==> config.mk <==
export PLATFORM = asap7
export DESIGN_NAME = mod_addsub_pipe
export DESIGN_NICKNAME = d
export VERILOG_FILES = /design/src/rtl/mod_addsub_pipe.sv
export SDC_FILE = /design/constraint.sdc
export NUM_CORES = 1
export LEC_CHECK = 0
export BUFFER_PORTS_ARGS = -buffer_cell BUFx3_ASAP7_75t_R
export CORE_ASPECT_RATIO = 0.8
export CORE_MARGIN = 2
export CORE_UTILIZATION = 55
export CORNER = BC
export DETAILED_ROUTE_END_ITERATION = 16
export GPL_TIMING_DRIVEN = 0
export PLACE_DENSITY = 0.78
export SETUP_SLACK_MARGIN = 30.0
export SYNTH_ARGS = -nofsm -noshare
export SYNTH_HDL_FRONTEND = slang
export SYNTH_SLANG_ARGS = --single-unit
==> constraint.sdc <==
# times in ps, capacitances in fF
create_clock -name clk -period 630 [get_ports clk]
set_clock_uncertainty 10 [all_clocks]
set_input_delay 63 -clock clk [delete_from_list [all_inputs] [get_ports clk]]
set_output_delay 63 -clock clk [all_outputs]
set_load 1 [all_outputs]
==> src/rtl/mod_addsub_pipe.sv <==
// Two-stage pipelined modular adder/subtractor with valid/ready handshakes on both sides.
// Define MOD_ADDSUB_CORR_CNT_EN to enable the saturating correction counter on corr_cnt.
module mod_addsub_pipe #(
    parameter int unsigned WIDTH = 5,
    parameter int unsigned QMIN  = 2
) (
    input  logic             clk,
    input  logic             rst,
    input  logic             in_valid,
    output logic             in_ready,
    input  logic             op,
    input  logic [WIDTH-1:0] a,
    input  logic [WIDTH-1:0] b,
    input  logic [WIDTH-1:0] q,
    output logic             out_valid,
    input  logic             out_ready,
    output logic [WIDTH-1:0] result,
    output logic [1:0]       flags,
    output logic             range_err,
    output logic [15:0]      corr_cnt
);

    localparam int unsigned RW = WIDTH + 2;
    localparam logic [WIDTH:0] QMIN_EXT = QMIN[WIDTH:0];

    // Handshake wires
    logic w_in_fire;
    logic w_s1_adv;
    logic w_out_fire;

    // Stage 1 input-side wires
    logic signed [RW-1:0] w_a_ext;
    logic signed [RW-1:0] w_b_ext;
    logic signed [RW-1:0] w_raw;
    logic                 w_q_bad;
    logic                 w_rerr;

    // Stage 1 registers
    logic                 r_s1_valid;
    logic signed [RW-1:0] r_s1_raw;
    logic [WIDTH-1:0]     r_s1_q;
    logic                 r_s1_rerr;
    logic                 r_s1_qbad;

    // Stage 2 next-value wires
    logic signed [RW-1:0] w_q_ext;
    logic                 w_neg;
    logic                 w_ge_q;
    logic signed [RW-1:0] w_fixed;
    logic [WIDTH-1:0]     w_s2_result;
    logic [1:0]           w_s2_flags;

    // Stage 2 registers
    logic                 r_s2_valid;
    logic [WIDTH-1:0]     r_result;
    logic [1:0]           r_flags;
    logic                 r_range_err;

    // ------------------------------------------------------------------
    // Handshake and stall control
    // ------------------------------------------------------------------
    assign w_out_fire = r_s2_valid && out_ready;
    assign w_s1_adv   = r_s1_valid && (!r_s2_valid || out_ready);
    assign in_ready   = !rst && (!r_s1_valid || w_s1_adv);
    assign w_in_fire  = in_valid && in_ready;

    // ------------------------------------------------------------------
    // Stage 1: raw sum/difference and operand range check
    // ------------------------------------------------------------------
    assign w_a_ext = signed'({2'b00, a});
    assign w_b_ext = signed'({2'b00, b});

    always_comb begin
        if (op) begin
            w_raw = w_a_ext - w_b_ext;
        end else begin
            w_raw = w_a_ext + w_b_ext;
        end
    end

    assign w_q_bad = ({1'b0, q} < QMIN_EXT);
    assign w_rerr  = (a >= q) || (b >= q) || w_q_bad;

    always_ff @(posedge clk or posedge rst) begin
        if (rst) begin
            r_s1_valid <= 1'b0;
            r_s1_raw   <= '0;
            r_s1_q     <= '0;
            r_s1_rerr  <= 1'b0;
            r_s1_qbad  <= 1'b0;
        end else begin
            if (w_in_fire) begin
                r_s1_valid <= 1'b1;
                r_s1_raw   <= w_raw;
                r_s1_q     <= q;
                r_s1_rerr  <= w_rerr;
                r_s1_qbad  <= w_q_bad;
            end else if (w_s1_adv) begin
                r_s1_valid <= 1'b0;
            end
        end
    end

    // ------------------------------------------------------------------
    // Stage 2: range compare and single-step correction
    // ------------------------------------------------------------------
    assign w_q_ext = signed'({2'b00, r_s1_q});
    assign w_neg   = r_s1_raw[RW-1];
    assign w_ge_q  = (r_s1_raw >= w_q_ext);

    always_comb begin
        w_fixed = r_s1_raw;
        if (w_neg) begin
            w_fixed = r_s1_raw + w_q_ext;
        end else if (w_ge_q) begin
            w_fixed = r_s1_raw - w_q_ext;
        end
    end

    // A modulus below QMIN has no meaningful residue, so the result is forced to zero.
    always_comb begin
        w_s2_result = w_fixed[WIDTH-1:0];
        w_s2_flags  = {w_ge_q, !w_neg};
        if (r_s1_qbad) begin
            w_s2_result = '0;
            w_s2_flags  = 2'b00;
        end
    end

    always_ff @(posedge clk or posedge rst) begin
        if (rst) begin
            r_s2_valid  <= 1'b0;
            r_result    <= '0;
            r_flags     <= 2'b00;
            r_range_err <= 1'b0;
        end else begin
            if (w_s1_adv) begin
                r_s2_valid  <= 1'b1;
                r_result    <= w_s2_result;
                r_flags     <= w_s2_flags;
                r_range_err <= r_s1_rerr;
            end else if (w_out_fire) begin
                r_s2_valid <= 1'b0;
            end
        end
    end

    assign out_valid = r_s2_valid;
    assign result    = r_result;
    assign flags     = r_flags;
    assign range_err = r_range_err;

    // ------------------------------------------------------------------
    // Optional correction counter
    // ------------------------------------------------------------------
`ifdef MOD_ADDSUB_CORR_CNT_EN
    logic        r_s2_corr;
    logic [15:0] r_corr_cnt;

    always_ff @(posedge clk or posedge rst) begin
        if (rst) begin
            r_s2_corr <= 1'b0;
        end else if (w_s1_adv) begin
            r_s2_corr <= (w_neg || w_ge_q) && !r_s1_rerr;
        end
    end

    always_ff @(posedge clk or posedge rst) begin
        if (rst) begin
            r_corr_cnt <= '0;
        end else if (w_out_fire && r_s2_corr && (r_corr_cnt != 16'hFFFF)) begin
            r_corr_cnt <= r_corr_cnt + 16'd1;
        end
    end

    assign corr_cnt = r_corr_cnt;
`else
    assign corr_cnt = 16'h0000;
`endif

endmodule

==> results of run 1 <==
==> per-layer routing <==
metal,vias to the layer above,share of wire,track usage,routed length (um)
M7,-,0,0,0
M6,0,0,0,0
M5,0,0.033,0.0184,17
M4,20,0.10,0.0226,51
M3,100,0.46,0.0970,234
M2,1073,0.41,0.107,207
M1,807,-,-,-
==> how the worst max path moves through the flow <==
stage             endpoint  slack (ps)  depth (start not counted)
2_1_floorplan  r_s1_raw[4]         372                          9
3_5_place_dp   r_s1_raw[4]         350                         10
6_report         result[3]         370                          9
5_1_grt           in_ready         364                          4
4_1_cts           in_ready         371                          4
3_3_place_gp   r_s1_raw[4]         351                         10
==> layout make-up <==
cell class | count | area (um2) | area share
Clock buffer | 3 | 0.219 | 0.00633
Tap cell | 46 | 1.34 | 0.0389
Timing Repair Buffer | 28 | 2.45 | 0.0709
Multi-Input combinational cell | 140 | 16.3 | 0.473
Sequential cell | 24 | 9.10 | 0.264
Buffer | 22 | 1.69 | 0.0490
Inverter | 36 | 1.66 | 0.0481
Tie cell | 40 | 1.75 | 0.0507
==> logic make-up after synthesis <==
kind of cell,count (synthesis),share of synthesized area
flops,24,0.315
buf+inv,58,0.116
other cells,2,0.00303
fa+ha+maj,16,0.0955
xor+xnor,10,0.0556
compound gates,56,0.231
simple gates,58,0.183
==> cell usage in the layout, fill, tap and decap left out, drive strengths merged <==
cell,count
AOI21,2
AOI22,1
AND2,10
AND5,1
OA211,10
AO32,2
XOR2,3
DFFASRHQN,24
AND3,6
MAJ,7
AO222,1
BUF,53
OA21,11
XNOR2,7
OR2,9
OR5,1
FA,9
OAI22,1
AND4,1
INV,36
OA31,1
NAND3,1
TIELO,16
NAND2,17
NOR2,4
OAI21,5
AO22,5
TIEHI,24
AO21,13
NOR3,1
OR3,7
AO211,1
OA22,1
AO31,2
==> power by group through the flow <==
stage          clock, uW  combinational (uW)  sequential [uW]
6_report            23.3                 140             83.7
3_5_place_dp           0                 140             85.5
5_1_grt             24.9                 147             84.9
3_3_place_gp           0                 139             85.2
4_1_cts             23.3                 141             83.9
2_1_floorplan          0                 115             83.9
==> critical path, stage by stage, from the launching register on <==
cell and delay (ps):
DFFASRHQNx1 61, OR2x2 26, FAx1 15, INVx1 13, FAx1 22, FAx1 36
INVx1 10, OA21x2 16, OA211x2 20, AO31x2 15
==> state kept, by name, indices dropped and copies added, names as in the netlist <==
name / flops
out_valid: 1
r_s1_valid: 1
r_s1_q: 5
flags: 2
range_err: 1
r_s1_rerr: 1
r_s1_qbad: 1
result: 5
r_s1_raw: 7
==> synthesized netlist by cell type (3+ instances only) <==
| cell | count |
|---|---|
| INVx1 | 32 |
| DFFASRHQNx1 | 24 |
| BUFx2 | 20 |
| NAND2x1 | 17 |
| AO21x1 | 13 |
| OA21x2 | 11 |
| AND2x2 | 10 |
| OA211x2 | 10 |
| FAx1 | 9 |
| OR2x2 | 9 |
| MAJx2 | 7 |
| OR3x1 | 7 |
| XNOR2x2 | 7 |
| AND3x1 | 6 |
| AO22x1 | 5 |
| OAI21x1 | 5 |
| NOR2x1 | 4 |
| XOR2x2 | 3 |
==> metrics by stage <==
stage	utilization	setup WS, ps	cells	total power (uW)
after floorplan	-	372	262	198
after global placement	0.691	351	336	225
after detailed placement	0.691	350	336	226
after CTS	0.696	371	339	248
after global routing	0.696	364	339	257
final	0.696	370	339	247
==> summary.txt, run 1 <==
Global routing
  – Vias in the first global route: just under 2000
  – Overflow after GRT: 0
  – Largest net degree at the start of global routing: 27
  – All-Layer GR Usage: 0.0502
  – Wire length of the first global-routing pass: ~870 um

Synth
  – Avg Inst Size Synth: about 0.13 um2
  – Ys async rst share: 1.00
  – #FFs+latches synth: 24
  – Synth top area share: 0.315
  – Yosys warnings: 1
  – Synth area leader: DFFASRHQNx1
  – Ys flop type: DFFASRHQNx1
  – Synth top area cells: DFFASRHQNx1, FAx1, NAND2x1, BUFx2, INVx1
  – Distinct cell type count after synthesis: 38
  – Sequential area share after synthesis: 0.315
  – Post-synthesis cell count: 224
  – Synth Cell Area: 28.9 um2

Timing
  – Setup violators final: 0
  – Max Fclk: 3850 MHz
  – Final hold vios: 0
  – TNS Setup: 0 ps
  – Unrepaired setup endpoints after global routing: no
  – Tmin final: 260 ps
  – Crit share post-route: 0.412
  – Pins Over Slew Limit: 0
  – Worst-Margin Slew: 150 ps
  – WHS: 19.6 ps
  – Slew margin rel.: 0.530

Clock tree
  – CTS max path bufs: 2
  – CTS resizes: 0
  – Sink count of the clock tree: 24
  – Root Buffer: BUFx2
  – CTS clk-pin slew, worst paths: 29 ps
  – H-Tree Depth: 1
  – Setup Buffers After CTS: 0
  – Clk Latency, worst-skew pair: 36 ps
  – CTS tree: done
  – CTS buffer count: 3
  – Hold buffers post-CTS: 0

Route
  – Avg WL per Cell: 1.51 um
  – Via density: roughly 5.9
  – Final wirelength: 511 um
  – Drc violations: 0
  – Drt pass-1 iters: 3
  – Antenna Nets Post-Route: 0
  – Via count: 2000
  – Drt initial violations: 50

Setup path
  – CP max FO: 6
  – Worst EP required: 643 ps
  – CP Data Arrival Time: 273 ps
  – Kind of end point of the critical path: flop
  – Origin of the worst setup path: r_s1_raw[0]
  – Crit path launch type: flop
  – Reg-to-reg slack, setup: around 370 ps
  – Reg-to-reg critical path startpoint: r_s1_raw[0]
  – R2R depth: 9
  – Critical path class: reg -> reg
  – Reg2Reg Capture Point: result[3]

Min path
  – Hold Crit Class: in -> reg
  – WHS Endpoint: out_valid
  – Worst Hold Depth: 2
  – Worst hold start: out_ready

Run
  – Max Cap Violations: 0

Placement
  – Area after DPL: 34.3 um2
  – # port buffers: 28
  – Placer's final routability congestion estimate: 0.531
  – Dpl hpwl: 439 um

Power and ir drop
  – Cell leakage power: around 0.019 uW
  – P_int: 155 uW
  – Pwr/cell area: a little over 7000 nW/um2
  – Comb power frac: 0.566
  – Clk pwr share: 0.094
  – Sw Pwr: 91.8 uW
  – Sequential group share of total power: 0.339
  – Sw Share: 0.372
  – Peak supply drop: 2.59 mV

Finish
  – ANT cells: 0
  – Area Overhead vs Synth: 19.7%
  – Fraction of layout cells with a size suffix above 1: 0.410
  – Nets: about 320
  – Fin area: 34.5 um2
  – # fillers: 307

Floorplan
  – Initial Utilization: 0.581
  – Die Span Y: 10.5 um
  – Die X-Extent: 12.1 um
  – Row count: 23
  – Die ar.: 127 um2
  – Core ar.: 49.6 um2
  – Ports: 46

Run status
  – Status: finished clean
No activity file was read; power rests on OpenSTA's default activity.
==> run 2, diff against run 1 <==
- clock period: 630 -> 260 ps (I/O delays scaled with it)
==> summary.txt, run 2 (synthesized netlist as in run 1, its figures left out) <==
Run status
  – Status: finished clean

Timing
  – Slew margin rel.: 0.525
  – Unrepaired setup endpoints after global routing: yes
  – Max Fclk: around 4200 MHz
  – Setup WS post-layout: between 15 and 20 ps
  – Worst-Margin Slew: 152 ps
  – Crit share post-route: 0.923
  – Setup violators final: 0
  – Pins Over Slew Limit: 0
  – Final hold vios: 0
  – WHS: 3.40 ps
  – TNS Setup: 0 ps
  – Tmin final: roughly 240 ps

Min path
  – Worst Hold Depth: 3
  – WHS Endpoint: r_s1_raw[4]
  – Worst hold start: in_valid
  – Hold Crit Class: in -> reg

Setup path
  – Reg-to-reg critical path startpoint: r_s1_raw[0]
  – Reg2Reg Capture Point: result[3]
  – Slowest stage delay, CP: between 40 and 50 ps
  – CP max FO: 2
  – R2R depth: 9
  – Critical path class: reg -> reg
  – CP Data Arrival Time: roughly 250 ps
  – Slowest-stage cell, CP: DFFASRHQNx1
  – Reg-to-reg slack, setup: roughly 20 ps
  – Crit path cell chain: OR2x2 > FAx1 > INVx1 > FAx1 > FAx1 > INVx1 > OA21x2 > OA211x2 > AO31x2
  – Crit path launch type: flop
  – Kind of end point of the critical path: flop
  – Worst EP required: between 200 and 300 ps
  – Worst path most repeated cell: FAx1

Route
  – Drt initial violations: 57
  – Drc violations: 0
  – Via density: between 5 and 6
  – Antenna Nets Post-Route: 0
  – Drt pass-1 iters: 3
  – Final wirelength: 533 um
  – Avg WL per Cell: 1.50 um
  – Via count: between 2000 and 2500

Clock tree
  – Clk Latency, worst-skew pair: between 30 and 40 ps
  – Root Buffer: BUFx2
  – CTS clk-pin slew, worst paths: 29 ps
  – H-Tree Depth: 1
  – CTS max path bufs: 2
  – CTS buffer count: 3
  – Sink count of the clock tree: 24
  – CTS tree: done

Finish
  – Final Non-Filler Cells: 356
  – Nets: 341
  – Fraction of layout cells with a size suffix above 1: 0.442
  – Most frequent cells in the layout: BUFx3, INVx1, BUFx2
  – Multi-input logic area: between 15 and 20 um2
  – Reg area: approximately 9.1 um2
  – Area Overhead vs Synth: 25.0%
  – # fillers: 298
  – Max reg flops: 7
  – Commonest non-fill, non-tap cell in the layout: BUFx3
  – ANT cells: 0
  – Register with the most flip-flops: r_s1_raw

Floorplan
  – Row count: 23
  – Ports: 46
  – Die Span Y: between 10 and 15 um
  – Initial Utilization: 0.581
  – Die ar.: 127 um2
  – Core ar.: 49.6 um2
  – Die X-Extent: 12.1 um

Power and ir drop
  – Sequential group share of total power: 0.315
  – Sw Share: 0.368
  – Peak supply drop: between 6 and 7 mV
  – Cell leakage power: 0.0202 uW
  – Comb power frac: 0.594
  – Pwr/cell area: 17200 nW/um2
  – Sw Pwr: 229 uW
  – P_int: 393 uW
  – Total power: 622 uW
  – Clk pwr share: 0.091

Placement
  – Dpl hpwl: 441 um
  – DP Worst Slack: 7.62 ps
  – Placer's final routability congestion estimate: 0.531
  – # port buffers: 28
  – Placed Cells: 336

Global routing
  – Largest net degree at the start of global routing: 27
  – Overflow after GRT: 0
  – Wire length of the first global-routing pass: 905 um
  – All-Layer GR Usage: 0.0517
  – Vias in the first global route: 1973

Run
  – Max Cap Violations: 0
[run 2: critical path, delay by kind of cell (launching register included)]
family	cells	cell delay, ps
fa+ha+maj	3	72
compound gates	3	51
flops	1	49
buf+inv	2	22
simple gates	1	22
[run 2: how the worst max path moves through the flow]
| stage | startpoint | endpoint | slack [ps] |
|---|---|---|---|
| floorplan | r_s1_raw[0] | result[3] | 17 |
| global placement | r_s1_raw[0] | result[3] | 8 |
| detailed placement | r_s1_raw[0] | result[3] | 8 |
| CTS | r_s1_raw[0] | result[3] | 22 |
| global route | r_s1_raw[0] | result[3] | 16 |
| finish | r_s1_raw[0] | result[3] | 20 |
[run 2: per-layer routing]
metal / GRT usage / wire, um
M2: 0.112 / 206
M3: 0.102 / 248
M4: 0.0238 / 65
M5: 0.0136 / 12
M6: 0 / 0
M7: 0 / 0
[run 2: area by class of cell]
cell class	count	area share
Clock buffer	3	0.00607
Timing Repair Buffer	45	0.108
Inverter	36	0.0465
Buffer	22	0.0469
Sequential cell	24	0.252
Multi-Input combinational cell	140	0.454
Tap cell	46	0.0372
Tie cell	40	0.0485
[run 2: power by group through the flow]
| stage | Clock [uW] | Combinational (uW) | Sequential (uW) |
|---|---|---|---|
| final | 56.4 | 370 | 196 |
| after global routing | 60.7 | 387 | 199 |
| after CTS | 56.6 | 354 | 199 |
| after detailed placement | 0 | 340 | 207 |
| after global placement | 0 | 338 | 206 |
| after floorplan | 0 | 278 | 203 |
[run 2: timing repair]
action / CTS / global route
hold buffers: 6 / 0
gates resized for setup: 0 / 2
endpoints found under the hold margin: 8 / 0
pin swaps: 0 / 5
setup endpoints to repair: 2 / 3
setup buffers: 3 / 8
[run 2: stage by stage]
step           utilization  instance area [um2]
2_1_floorplan            -                 30.5
3_3_place_gp         0.691                 34.3
3_5_place_dp         0.691                 34.3
4_1_cts              0.711                 35.3
5_1_grt              0.726                 36.1
6_report             0.726                 36.1
==> run 3, diff against run 2 <==
- CORE_UTILIZATION: 55 -> 51
- PLACE_DENSITY: 0.78 -> 0.76
- clock period: 260 -> 194 ps (I/O delays scaled with it)
==> summary.txt, run 3 (synthesized netlist as in run 1, its figures left out) <==
Floorplan
  – Core ar.: 53.9 um2
  – Die ar.: 133 um2
  – Initial Utilization: 0.535
  – Row count: 24
  – Ports: 46
  – Die Span Y: 10.7 um
  – Die X-Extent: about 12 um

Clock tree
  – CTS tree: done
  – H-Tree Depth: 1
  – CTS clk-pin slew, worst paths: around 29 ps
  – Sink count of the clock tree: 24
  – CTS max path bufs: 2
  – Root Buffer: BUFx2
  – CTS buffer count: 3
  – Clk Latency, worst-skew pair: 35 ps

Route
  – Avg WL per Cell: 1.57 um
  – Via density: around 5.8
  – Via count: between 2000 and 2500
  – M4 wire length: 56 um
  – Drt initial violations: 79
  – Final wirelength: 614 um
  – Routed M3 length: between 300 and 400 um
  – Drc violations: 0
  – Drt pass-1 iters: 4
  – M2 wire length: 220 um
  – Antenna Nets Post-Route: 0

Setup path
  – Kind of end point of the critical path: flop
  – Worst path most repeated cell: FAx1
  – Worst EP required: about 210 ps
  – CP Data Arrival Time: 257 ps
  – Crit path cell chain: OR2x2 > FAx1 > INVx1 > FAx1 > FAx1 > INVx1 > OA21x2 > OA211x2 > AO31x2
  – Crit path launch type: flop
  – CP max FO: 2
  – Slowest stage delay, CP: 50 ps
  – Slowest-stage cell, CP: DFFASRHQNx1
  – Reg-to-reg slack, setup: -50 ps
  – Critical path class: reg -> reg

Timing
  – Crit share post-route: 1.26
  – Slew margin rel.: 0.757
  – Unrepaired setup endpoints after global routing: yes
  – Setup WS post-layout: -49.6 ps
  – Max Fclk: 4100 MHz
  – Tmin final: around 240 ps
  – Worst-Margin Slew: 77.8 ps
  – Final hold vios: 0
  – Setup violators final: 6
  – Pins Over Slew Limit: 0

Finish
  – Fraction of layout cells with a size suffix above 1: 0.523
  – Nets: 375
  – Most frequent cells in the layout: BUFx3, BUFx2, INVx1
  – ANT cells: 0
  – Commonest non-fill, non-tap cell in the layout: BUFx3
  – Area Overhead vs Synth: 41.2%
  – Final core utilization: 0.756
  – Max reg flops: 7
  – Register with the most flip-flops: r_s1_raw

Global routing
  – Wire length of the first global-routing pass: 977 um
  – Overflow after GRT: 0
  – Vias in the first global route: approximately 2100
  – Largest net degree at the start of global routing: 25
  – All-Layer GR Usage: 0.0558

Power and ir drop
  – Cell leakage power: 0.0248 uW
  – Peak supply drop: 5.53 mV
  – P_int: 585 uW
  – Sw Share: 0.360
  – Sequential group share of total power: 0.285
  – Comb power frac: 0.632
  – Sw Pwr: between 300 and 400 uW
  – Clk pwr share: 0.083
  – Pwr/cell area: 22400 nW/um2
  – Total power: 914 uW

Min path
  – Hold Crit Class: in -> reg

Run
  – Max Cap Violations: 0

Run status
  – Failing checks: negative setup slack
  – Status: complete, but fails checks

Placement
  – DP Worst Slack: -58.3 ps
  – Placer's final routability congestion estimate: 0.529
  – Dpl hpwl: 458 um
  – # port buffers: 28
-- run 3: cell count changes in the layout (fill, tap and decap cells not counted), sizes merged --
cell	previous run	this run
BUF	70	104
-- run 3: layout make-up --
cell class,instances,area [um2]
Buffer,22,1.84
Clock buffer,3,0.219
Fill cell,255,13.1
Inverter,36,1.84
Multi-Input combinational cell,140,16.9
Sequential cell,24,9.10
Tap cell,48,1.40
Tie cell,40,1.75
Timing Repair Buffer,79,7.71
-- run 3: critical path: cells and delay by family, from the launching register on --
family	cells	cell delay, ps
adders and majority gates	3	75
AOI/OAI and AO/OA	3	50
DFF	1	50
buffers and inverters	2	22
and+or+nand+nor	1	22
-- run 3: worst paths after layout --
path,start,to,cells past startpoint
worst max-delay path,r_s1_raw[0],result[3],9
worst max register to register,r_s1_raw[0],result[3],9
min in group asynchronous,rst,r_s1_raw[1],4
max in group asynchronous,rst,result[4],4
worst min-delay path,q[3],r_s1_q[3],3
worst min register to register,flags[1],flags[1],1
-- run 3: repair_timing --
item / in CTS / in global routing
cloned: 1 / 1
pin swaps: 20 / 12
hold buffers: 13 / 0
resized for setup: 16 / 6
setup buffers: 27 / 9
setup endpoints to repair: 21 / 22
hold endpoints to repair: 33 / 0
-- run 3: per-stage QoR --
step | instance area [um2] | hold WS, ps | TNS, ps | cells
floorplan | 31.0 | 5.06 | -149 | 262
global placement | 34.8 | 17.9 | -242 | 338
detailed placement | 34.8 | 18.2 | -251 | 338
CTS | 39.6 | 0.435 | -136 | 382
global route | 40.8 | 1.02 | -183 | 392
finish | 40.8 | 1.20 | -159 | 392
-- run 3: per-layer routing --
metal  up-vias  GRT usage  part of all wire
M3         106      0.119              0.50
M4          26     0.0179             0.091
M7           -          0                 0
M6           0          0                 0
M2        1241      0.116              0.36
M5           0     0.0167             0.042
M1         909          -                 -
-- run 3: power by group through the flow --
stage | combinational, uW | sequential (uW) | clock [uW]
floorplan | 375 | 272 | 0
global placement | 457 | 276 | 0
detailed placement | 462 | 277 | 0
CTS | 561 | 260 | 76.9
global route | 602 | 263 | 80.6
finish | 577 | 261 | 75.7
